File: config.mk
export PLATFORM = asap7
export DESIGN_NAME = multdiv_sequencer
export DESIGN_NICKNAME = d
export VERILOG_FILES = /design/src/rtl/multdiv_sequencer.sv
export SDC_FILE = /design/constraint.sdc
export NUM_CORES = 1
export LEC_CHECK = 0
export CAP_MARGIN = 20
export CORE_ASPECT_RATIO = 1.75
export CORE_UTILIZATION = 62
export CORNER = BC
export DETAILED_ROUTE_END_ITERATION = 8
export DONT_BUFFER_PORTS = 1
export GPL_TIMING_DRIVEN = 0
export PLACE_DENSITY = 0.8
export SLEW_MARGIN = 20
export SYNTH_ARGS = -nofsm -noshare
export SYNTH_HDL_FRONTEND = slang
export SYNTH_SLANG_ARGS = --single-unit
export TNS_END_PERCENT = 50
File: constraint.sdc
# times in ps, capacitances in fF
create_clock -name clk -period 700 [get_ports clk]
set_clock_uncertainty 20 [all_clocks]
set_input_delay 70 -clock clk [delete_from_list [all_inputs] [get_ports clk]]
set_output_delay 70 -clock clk [all_outputs]
set_load 1 [all_outputs]
File: src/rtl/multdiv_sequencer.sv
// rtl/multdiv_sequencer.sv - multi-cycle unsigned MULTU/DIVU sequencer owning HI/LO
// Optional MULTDIV_EARLY_TERM_EN: MULT finishes once the remaining multiplier bits are zero.
module multdiv_sequencer #(
  parameter int WIDTH = 32,
  parameter int CNT_W = 6
) (
  input  logic             clk,
  input  logic             rst,
  input  logic             op_valid,
  input  logic [3:0]       alu_ctrl,
  input  logic [WIDTH-1:0] a,
  input  logic [WIDTH-1:0] b,
  output logic             busy,
  output logic             stall,
  output logic             done,
  output logic             div_by_zero,
  output logic [WIDTH-1:0] result,
  output logic [WIDTH-1:0] hi,
  output logic [WIDTH-1:0] lo
);

  localparam logic [3:0] MULTU_AC = 4'd7;
  localparam logic [3:0] DIVU_AC  = 4'd8;
  localparam logic [3:0] MFHI_AC  = 4'd9;
  localparam logic [3:0] MFLO_AC  = 4'd10;

  typedef enum logic [1:0] {S_IDLE, S_MULT, S_DIV, S_DONE} state_t;

  state_t             state_q, state_d;
  logic [CNT_W-1:0]   cnt_q, cnt_d;
  logic [2*WIDTH-1:0] acc_q, acc_d;
  logic [WIDTH-1:0]   opb_q, opb_d;
  logic [WIDTH-1:0]   hi_q, hi_d;
  logic [WIDTH-1:0]   lo_q, lo_d;
  logic               dbz_q, dbz_d;

  logic               is_start, is_req, accept, last_iter, mul_fin;
  logic [WIDTH:0]     mul_sum, rem_sh;
  logic               rem_ge;
  logic [2*WIDTH-1:0] mul_next, mul_final, div_next;
`ifdef MULTDIV_EARLY_TERM_EN
  logic [WIDTH-1:0]   mul_left;
  logic [CNT_W-1:0]   mul_rest;
`endif

  always_comb begin
    is_start  = (alu_ctrl == MULTU_AC) || (alu_ctrl == DIVU_AC);
    is_req    = is_start || (alu_ctrl == MFHI_AC) || (alu_ctrl == MFLO_AC);
    busy      = (state_q == S_MULT) || (state_q == S_DIV);
    stall     = busy && op_valid && is_req;
    accept    = op_valid && is_start && ((state_q == S_IDLE) || (state_q == S_DONE));
    last_iter = (cnt_q == CNT_W'(WIDTH - 1));

    // Product register holds {partial product, unconsumed multiplier bits}.
    mul_sum  = {1'b0, acc_q[2*WIDTH-1:WIDTH]} + (acc_q[0] ? {1'b0, opb_q} : '0);
    mul_next = {mul_sum, acc_q[WIDTH-1:1]};
`ifdef MULTDIV_EARLY_TERM_EN
    // Once no multiplier bits remain, the leftover iterations are pure shifts.
    mul_left  = mul_next[WIDTH-1:0] & ({WIDTH{1'b1}} >> (cnt_q + CNT_W'(1)));
    mul_rest  = CNT_W'(WIDTH - 1) - cnt_q;
    mul_fin   = last_iter || (mul_left == '0);
    mul_final = mul_next >> mul_rest;
`else
    mul_fin   = last_iter;
    mul_final = mul_next;
`endif

    // Remainder:quotient pair; the shifted-out remainder MSB is kept for the compare.
    rem_sh   = {acc_q[2*WIDTH-1:WIDTH], acc_q[WIDTH-1]};
    rem_ge   = rem_sh >= {1'b0, opb_q};
    div_next = {(rem_ge ? (rem_sh[WIDTH-1:0] - opb_q) : rem_sh[WIDTH-1:0]),
                acc_q[WIDTH-2:0], rem_ge};

    done        = (state_q == S_DONE);
    div_by_zero = done && dbz_q;
    hi          = hi_q;
    lo          = lo_q;
    result      = (alu_ctrl == MFHI_AC) ? hi_q : lo_q;
  end

  always_comb begin
    state_d = state_q;
    cnt_d   = cnt_q;
    acc_d   = acc_q;
    opb_d   = opb_q;
    hi_d    = hi_q;
    lo_d    = lo_q;
    dbz_d   = dbz_q;

    case (state_q)
      S_MULT: begin
        acc_d = mul_next;
        cnt_d = cnt_q + CNT_W'(1);
        if (mul_fin) begin
          state_d = S_DONE;
          hi_d    = mul_final[2*WIDTH-1:WIDTH];
          lo_d    = mul_final[WIDTH-1:0];
          dbz_d   = 1'b0;
        end
      end
      S_DIV: begin
        acc_d = div_next;
        cnt_d = cnt_q + CNT_W'(1);
        if (last_iter) begin
          state_d = S_DONE;
          hi_d    = div_next[2*WIDTH-1:WIDTH];
          lo_d    = div_next[WIDTH-1:0];
          dbz_d   = 1'b0;
        end
      end
      S_DONE: begin
        state_d = S_IDLE;
        dbz_d   = 1'b0;
      end
      default: ;
    endcase

    // A start in DONE overrides the return to IDLE.
    if (accept) begin
      cnt_d = '0;
      dbz_d = 1'b0;
      if (alu_ctrl == DIVU_AC) begin
        if (b == '0) begin
          state_d = S_DONE;
          hi_d    = a;
          lo_d    = {WIDTH{1'b1}};
          dbz_d   = 1'b1;
        end else begin
          state_d = S_DIV;
          acc_d   = {{WIDTH{1'b0}}, a};
          opb_d   = b;
        end
      end else begin
`ifdef MULTDIV_EARLY_TERM_EN
        if (b == '0) begin
          state_d = S_DONE;
          hi_d    = '0;
          lo_d    = '0;
        end else begin
          state_d = S_MULT;
          acc_d   = {{WIDTH{1'b0}}, b};
          opb_d   = a;
        end
`else
        state_d = S_MULT;
        acc_d   = {{WIDTH{1'b0}}, b};
        opb_d   = a;
`endif
      end
    end
  end

  always_ff @(posedge clk) begin
    if (rst) begin
      state_q <= S_IDLE;
      cnt_q   <= '0;
      acc_q   <= '0;
      opb_q   <= '0;
      hi_q    <= '0;
      lo_q    <= '0;
      dbz_q   <= 1'b0;
    end else begin
      state_q <= state_d;
      cnt_q   <= cnt_d;
      acc_q   <= acc_d;
      opb_q   <= opb_d;
      hi_q    <= hi_d;
      lo_q    <= lo_d;
      dbz_q   <= dbz_d;
    end
  end

endmodule

==> results of run 1 <==
## final timing paths
kind	startpoint	end	depth (start not counted)
min	b[17]	acc_q[17]	2
min reg2reg	cnt_q[2]	cnt_q[2]	2
max reg2reg	acc_q[0]	hi[23]	15
max	acc_q[0]	hi[23]	15
## worst max-delay path, stage by stage, from the launching register on
cell      delay (ps)
DFFHQNx1          43
BUFx3             26
BUFx2             36
BUFx2             36
BUFx2             37
OR3x1             32
FAx1              32
OA211x2           28
OR3x1             21
AOI211x1          22
OR4x1             41
AO211x2           21
NAND3x1           30
XOR2x2            31
AO222x2           31
OA21x2            17
## state kept, by name (all words and copies together), names as in the netlist
signal and flops:
opb_q 32, acc_q 64, lo 32, state_q 2, hi 32, dbz_q 1, cnt_q 6
## metrics by stage
| stage | cells | utilization (%) | hold slack, ps | power, µW |
|---|---|---|---|---|
| after global routing | 2291 | 67.3 | 0.149 | 1300 |
| after CTS | 2291 | 67.3 | 0.00519 | 1270 |
| final | 2291 | 67.3 | -1.93 | 1280 |
| after detailed placement | 2213 | 64.1 | 25.5 | 834 |
| after global placement | 2213 | 64.1 | 25.6 | 832 |
| after floorplan | 2021 | - | 24.1 | 768 |
## routing by layer
| metal | global-route usage (%) | vias to the layer above | share of wire (%) |
|---|---|---|---|
| M3 | 43.0 | 2140 | 52 |
| M7 | 1.16 | - | 0.67 |
| M5 | 9.30 | 22 | 7.8 |
| M2 | 35.3 | 11400 | 25 |
| M6 | 0.119 | 15 | 0.11 |
| M1 | - | 7448 | - |
| M4 | 5.20 | 427 | 14 |
## repair_timing
item,CTS,global route
hold buffers,47,0
resized for setup,0,0
endpoints found under the hold margin,43,0
## Yosys cell counts (15+ instances only)
cell type    n  area (µm²)
AO32x1      72        8.40
DFFHQNx1   169        49.3
AO21x1     182        15.9
OAI22x1     37        5.39
BUFx2      152        11.1
AND3x1     114        9.97
NAND2x1     93        8.14
OA211x2     74        8.63
AOI21x1     25        2.92
MAJx2       27        3.54
OA21x2     168        17.1
OA31x2      15        3.28
NOR2x1      53        4.64
OR4x1       24        2.45
AND4x1      25        2.55
AND2x2     134        11.7
OAI21x1     67        7.81
OR3x1       49        4.29
OR2x2       42        3.67
AOI211x1    16        2.80
XOR2x2      26        4.17
AO22x1      54        7.09
OA22x2      37        5.39
XNOR2x2    105        16.8
INVx1      136        5.95
BUFx3       16        1.40
## power breakdown
group          switching [µW]  internal (µW)  leakage [µW]
Combinational             246            212         0.157
Clock                     202            240       0.00689
Sequential               5.97            375        0.0278
Total                     455            827         0.192
## logic make-up after synthesis
group	share of synthesized area [%]
xor gates and xnor gates	9.18
and+or+nand+nor	21.0
AOI/OAI and AO/OA	39.0
adders and majority gates	1.63
DFF	20.4
buffers and inverters	8.79
## placed cells by master (no fill, tap or decap), types with 7 or more instances in the layout
cell,n
BUFx2,199
AO21x1,182
DFFHQNx1,169
OA21x2,168
INVx1,136
AND2x2,134
AND3x1,114
XNOR2x2,105
NAND2x1,93
OA211x2,74
AO32x1,72
OAI21x1,67
AO22x1,54
NOR2x1,53
OR3x1,49
OR2x2,42
OAI22x1,37
OA22x2,37
MAJx2,27
XOR2x2,26
AND4x1,25
AOI21x1,25
OR4x1,24
BUFx3,16
AOI211x1,16
BUFx16f,16
OA31x2,15
AO221x1,14
AO31x2,12
BUFx6f,10
BUFx4f,9
AO211x2,8
XNOR2x1,7
## final cells by class
class,count,share of cell area (%)
clock inverter,14,1.38
buffer,187,5.76
clock buffer,17,2.04
tap,192,2.15
sequential,169,18.9
multi-input combinational,1523,66.0
timing repair buffer,47,1.32
inverter,142,2.42
==> impl_metrics.json, run 1 <==
{
  "status": "complete, but fails checks",
  "failed_checks": "negative hold slack",
  "fin_ws_ps": 175,
  "preCtsSetupSlack_ps": 185,
  "numPortBuffers": 0,
  "finalWirelength_um": 7910,
  "tightest_slew_ps": 66.2,
  "grt_pass1_vias": 19100,
  "drt_iter0_drc": 718,
  "max_slew_margin_pct": 79.3,
  "cts.sinks": 169,
  "placementRows": 96,
  "vias": 21500,
  "start_kind": "register",
  "fin_crit_sh_pct": 75.0,
  "slew_viol_final": 0,
  "synth.avg_cell_area_um2": 0.120,
  "grt_usage_pct": 19.4,
  "drt-vias-per-instance": 9.37,
  "grt_start_max_net_pins": 19,
  "n_antenna_cell": 0,
  "m2_length_um": 2000,
  "synth_cell_type_count": 48,
  "die_width_um": 16.9,
  "route.detailed.drc": 0,
  "r2r_setup_slack_ps": 175,
  "place_area_um2": 248,
  "syn_inst": 2021,
  "power_density_nw_per_um2": 4930,
  "design_area_um2": 260,
  "grt_overflow": 0,
  "ant_nets": 0,
  "drive_above_1_share_pct": 44.4,
  "dieArea_um2": 477,
  "routed-wl-m4_um": 1100,
  "h-tree-depth": 4,
  "rsz0062_at_grt": "false",
  "cts_buffer_depth": 2,
  "worst_setup_path_end_kind": "register",
  "wire_per_inst_um": 3.45,
  "worstPathArrival_ps": 563,
  "wl_m3_um": 4130,
  "ff_latch_area_um2": 49.3,
  "synth-seq-cells": 169,
  "hold_viol_final": 6,
  "min_period_ps": 525,
  "clkTransAtPathRegs_ps": 19,
  "yosysWarnings": 1,
  "syn_area_um2": 242,
  "grt_pass1_wl_um": 11200,
  "drt_first_pass_iters": 4,
  "root_buffer": "BUFx8",
  "fin_hold_ws_ps": -1.93,
  "multiInputGateArea_um2": 172,
  "fillers": 2030,
  "crit_fanout": 10,
  "clk_latency_ps": 65,
  "routabilityCongestion": 0.660,
  "final_nets": 2160,
  "synth-async-reset-ratio_pct": 0,
  "cts_tree": "built",
  "hold_class": "input port to register",
  "setup-tns-final_ps": 0,
  "syn2layout_area_growth_pct": 7.40,
  "crit_required_ps": 738,
  "start_util_pct": 62.7,
  "ioPinCount": 171,
  "drv_cap": 0,
  "syn_nets": 2094,
  "core_um2": 386,
  "setup_viol": 0,
  "fmax_mhz": 1900,
  "die_h_um": 28.1,
  "cts_inserted_buffers": 17,
  "leakagePower_uw": 0.192,
  "post-cts-setup-buffers": 0,
  "criticalPathCategory": "register to register",
  "synth-main-ff-cell": "DFFHQNx1",
  "dp_hpwl_um": 6350,
  "seq_area_frac_synth_pct": 20.4,
  "peakVddDrop_mv": 2.78
}
Power figures use the tool's default switching activity.
==> inputs of run 2 (changes only) <==
clock period = 500 ps   (was 700 ps; I/O delays follow)
==> impl_metrics.json, run 2 (same netlist as run 1, synthesis figures left out) <==
{
  "final_common_cell": "BUFx2",
  "peakVddDrop_mv": 3.60,
  "placementRows": 96,
  "criticalPathCategory": "register to register",
  "cts_inserted_buffers": 17,
  "final_nets": 2253,
  "grt_start_max_net_pins": 20,
  "drt_first_pass_iters": 5,
  "ioPinCount": 171,
  "power.share.clock_pct": 34.2,
  "largest_reg_flops": 64,
  "crit_fanout": 28,
  "dieArea_um2": 477,
  "routabilityCongestion": 0.660,
  "hold_viol_final": 0,
  "drt-vias-per-instance": 9.20,
  "pwr-share-comb_pct": 36.4,
  "root_buffer": "BUFx8",
  "tightest_slew_ps": 127,
  "slew_viol_final": 0,
  "sw_frac_of_total_pct": 35.5,
  "p_seq_share_pct": 29.5,
  "place_area_um2": 248,
  "cts_buffer_depth": 2,
  "hold_class": "input port to register",
  "setup_viol": 0,
  "ant_nets": 0,
  "rsz0062_at_grt": "false",
  "final_cell_mix": "BUFx2 (292), AO21x1 (182), DFFHQNx1 (169)",
  "max_slew_margin_pct": 60.4,
  "cts_resized": 0,
  "crit_required_ps": 538,
  "h-tree-depth": 4,
  "clkTransAtPathRegs_ps": 14,
  "n_antenna_cell": 0,
  "fmax_mhz": 2080,
  "start_util_pct": 62.7,
  "drv_cap": 0,
  "die_width_um": 16.9,
  "die_h_um": 28.1,
  "dp_hpwl_um": 6350,
  "cts_tree": "built",
  "worst_setup_path_end_kind": "register",
  "grt_overflow": 0,
  "clk_latency_ps": 65,
  "status": "finished clean",
  "worstPathArrival_ps": 519,
  "design_area_um2": 267,
  "fin_hold_ws_ps": 0.714,
  "max_flop_register": "acc_q",
  "drt_iter0_drc": 598,
  "fillers": 1944,
  "post-cts-setup-buffers": 0,
  "finalWirelength_um": 7980,
  "power_density_nw_per_um2": 6790,
  "grt_usage_pct": 19.6,
  "cts.sinks": 169,
  "numPortBuffers": 0,
  "route.detailed.drc": 0,
  "fin_crit_sh_pct": 96.1,
  "syn2layout_area_growth_pct": 10.2,
  "power.internal_uw": 1170,
  "grt_pass1_vias": 19700,
  "grt_pass1_wl_um": 11400,
  "leakagePower_uw": 0.196,
  "core_um2": 386,
  "vias": 21900,
  "start_kind": "register",
  "wire_per_inst_um": 3.35,
  "power_uw": 1810,
  "min_period_ps": 480,
  "power_switching_uw": 643,
  "drive_above_1_share_pct": 46.8
}
==> run 2: cell types whose count changed in the layout (fill, tap and decap cells not counted), sizes merged <==
cell	previous run	this run
BUF	251	344
==> run 2: path summary, 6_finish.rpt <==
kind            start         to  slack (ps)  cells past startpoint
max          acc_q[0]     hi[23]          20                     13
min             b[23]  opb_q[23]         0.7                      3
max reg2reg  acc_q[0]     hi[23]          20                     13
min reg2reg  cnt_q[2]   cnt_q[2]          27                      2
==> run 2: metrics by stage <==
step | TNS, ps | setup slack [ps] | instances | utilization (%)
after floorplan | 0 | 61.2 | 2021 | -
after global placement | -23.6 | -12.8 | 2213 | 64.1
after detailed placement | -29.2 | -14.9 | 2213 | 64.1
after CTS | 0 | 8.42 | 2383 | 69.1
after global routing | 0 | 0.540 | 2384 | 69.1
final | 0 | 19.5 | 2384 | 69.1
==> run 2: power groups by stage <==
stage	Sequential, µW	Combinational [µW]	Clock (µW)
detailed placement	551	618	0
CTS	535	647	612
global placement	550	614	0
global route	534	670	628
floorplan	549	525	0
finish	534	659	619
==> run 2: layer usage <==
metal  track usage [%]  routed length [µm]  vias to the layer above
M6               0.119                  13                       18
M1                   -                   -                     7633
M7                1.23                  55                        -
M4                5.22                1070                      402
M2                35.2                2030                    11700
M5                9.23                 582                       23
M3                44.0                4220                     2192
==> run 2: final cells by class <==
type                       count  area (µm²)  share of cell area (%)
buffer                       185        14.8                    5.56
inverter                     142        6.30                    2.36
clock inverter                14        3.59                    1.34
clock buffer                  17        5.31                    1.99
timing repair buffer         142        10.4                    3.88
multi-input combinational   1523         172                    64.3
sequential                   169        49.3                    18.5
tap                          192        5.60                    2.10
==> run 2: repair_timing <==
action,4_1_cts,5_1_grt
endpoints found under the hold margin,105,2
hold buffers,140,2
endpoints found under the setup margin,2,2
==> run 2: critical path: stages (launching register included) <==
cell      delay, ps
DFFHQNx1         43
BUFx3            26
BUFx2            49
OR3x1            40
FAx1             33
OA211x2          28
OR3x1            21
AOI211x1         23
OR4x1            42
AO211x2          21
NAND3x1          30
XOR2x2           31
AO222x2          31
OA21x2           17
==> inputs of run 3 (changes only) <==
ABC_AREA = 1   (was unset)
==> impl_metrics.json, run 3 <==
{
  "finalWirelength_um": 7700,
  "core_um2": 400,
  "dp_cells": 2450,
  "yosysTopAreaCell": "DFFHQNx1",
  "min_period_ps": 372,
  "seq_area_frac_synth_pct": 19.7,
  "power_density_nw_per_um2": 5980,
  "cts.sinks": 169,
  "fin_crit_sh_pct": 74.4,
  "hold_class": "input port to register",
  "synth-async-reset-ratio_pct": 0,
  "clk_latency_ps": 62,
  "fin_hold_ws_ps": 2.92,
  "routabilityCongestion": 0.640,
  "final_nets": 2531,
  "final_common_cell": "INVx1",
  "drive_above_1_share_pct": 28.9,
  "root_buffer": "BUFx8",
  "yosysTopAreaCellShare_pct": 19.7,
  "crit_required_ps": 430,
  "yosysWarnings": 1,
  "cts_buffer_depth": 2,
  "synthTopCellsByArea": "DFFHQNx1 (20%), AOI21x1 (11%), NOR2x1 (8.0%)",
  "syn_area_um2": 250,
  "grt_start_max_net_pins": 17,
  "cts_tree": "built",
  "die_width_um": 17.2,
  "vias": 21400,
  "drv_cap": 0,
  "instances_no_fill": 2667,
  "drt_iter0_drc": 350,
  "fillers": 1962,
  "leakagePower_uw": 0.194,
  "ioPinCount": 171,
  "synth-seq-cells": 169,
  "setup-tns-final_ps": 0,
  "tightest_slew_ps": 87.6,
  "criticalPathCategory": "register to output pin",
  "dp_hpwl_um": 6250,
  "hold_start": "a[8]",
  "synth-main-ff-cell": "DFFHQNx1",
  "syn_inst": 2254,
  "hold_viol_final": 0,
  "worstRegToRegCells": 15,
  "n_antenna_cell": 0,
  "grt_pass1_wl_um": 11100,
  "drt-vias-per-instance": 8.02,
  "grt_overflow": 0,
  "grt_usage_pct": 18.5,
  "min_path_cells": 4,
  "peakVddDrop_mv": 3.64,
  "ant_nets": 0,
  "busiest_layer": "M3",
  "synth_cell_type_count": 43,
  "synth_commonest_cells": "INVx1 (346), AOI21x1 (238), NOR2x1 (230)",
  "h-tree-depth": 4,
  "drt_first_pass_iters": 4,
  "slowest_delay_ps": 53,
  "r2r_start": "acc_q[0]",
  "multiInputGateArea_um2": 174,
  "max_slew_margin_pct": 72.6,
  "status": "finished clean",
  "crit_path_cell_trace": "INVx1 > NOR2x1 > NOR2x1 > INVx1 > BUFx2 > AND3x1",
  "r2r-end": "acc_q[61]",
  "design_area_um2": 278,
  "critPathSlowestCell": "DFFHQNx1",
  "worstPathArrival_ps": 302,
  "syn2layout_area_growth_pct": 11.1,
  "final_cell_mix": "INVx1 (346), BUFx2 (281), AOI21x1 (238)",
  "r2r_setup_slack_ps": 142,
  "grtUsagem3_pct": 43.8,
  "dieArea_um2": 491,
  "rsz0062_at_grt": "false",
  "placementRows": 98,
  "power_uw": 1660,
  "grt_pass1_vias": 20100,
  "use_m2_pct": 30.9,
  "syn_nets": 2327,
  "slew_viol_final": 0,
  "wire_per_inst_um": 2.89,
  "ff_latch_area_um2": 49.3,
  "synth_most_common_cell": "INVx1",
  "synth.avg_cell_area_um2": 0.111,
  "route.detailed.drc": 0,
  "die_h_um": 28.6,
  "crit_fanout": 10,
  "start_kind": "register",
  "start_util_pct": 62.6,
  "hold_end": "opb_q[8]",
  "critical_path.startpoint": "state_q[0]",
  "grtUsagem4_pct": 4.14,
  "clkTransAtPathRegs_ps": 12,
  "max_flop_register": "acc_q",
  "largest_reg_flops": 64,
  "place_area_um2": 256,
  "setup_viol": 0,
  "worst_setup_path_end_kind": "output pin",
  "numPortBuffers": 0,
  "fmax_mhz": 2690,
  "cts_inserted_buffers": 17
}
## run 3: cell types whose count changed in the layout (fill, tap and decap cells not counted), sizes merged, moves of 80 or more
cell | previous run | this run
OAI21 | 67 | 164
NOR2 | 53 | 242
INV | 147 | 371
NAND2 | 94 | 239
AO21 | 183 | 103
AOI21 | 25 | 238
## run 3: report_power, final
part	total, µW	internal [µW]	leakage (µW)	switching (µW)
Sequential	526	521	0.0279	5.89
Combinational	448	176	0.158	272
Clock	689	430	0.00810	258
## run 3: cell families (layout without fill, tap and decap cells)
| group | count (synthesis) | after routing | synth area share [%] |
|---|---|---|---|
| flip-flops | 169 | 169 | 19.7 |
| AND/OR/NAND/NOR | 678 | 678 | 25.0 |
| XOR/XNOR | 104 | 104 | 6.69 |
| buffers and inverters | 496 | 713 | 11.0 |
| adder cells (fa/ha/maj) | 9 | 9 | 0.530 |
| AO/OA/AOI/OAI | 798 | 798 | 37.1 |
## run 3: final cells by class
class	count	area share (%)
inverters	363	5.83
multi-input cells	1589	62.4
well taps	196	2.05
clock buffers	22	2.56
plain buffers	133	4.05
flip-flops and latches	169	17.7
repair buffers	185	4.85
clock inverters	10	0.529
## run 3: metrics by stage
step / worst slack (ps) / utilization (%)
CTS: 131 / 69.5
finish: 128 / 69.5
global route: 121 / 69.5
detailed placement: 149 / 64.0
global placement: 150 / 64.0
floorplan: 191 / -
## run 3: repair_timing
item | in CTS | in global routing
setup buffers | 0 | 0
hold endpoints to repair | 75 | 0
hold buffers | 185 | 0
resized for setup | 0 | 0
## run 3: worst max-delay path by stage
stage	endpoint	slack, ps
floorplan	acc_q[61]	191
detailed placement	acc_q[61]	149
global placement	acc_q[61]	150
global route	stall	121
finish	stall	128
CTS	stall	131
## run 3: layer usage
metal	wire length (µm)	up-vias	part of all wire [%]
M1	-	7823	-
M5	652	6	8.5
M2	1920	11200	25
M7	12	-	0.16
M4	903	421	12
M3	4210	1914	55
M6	0	6	0
## run 3: worst max-delay path: cells and delay by family (launching register included)
kind / cells / cell delay, ps
buf+inv: 3 / 106
flops: 1 / 53
simple gates: 3 / 77
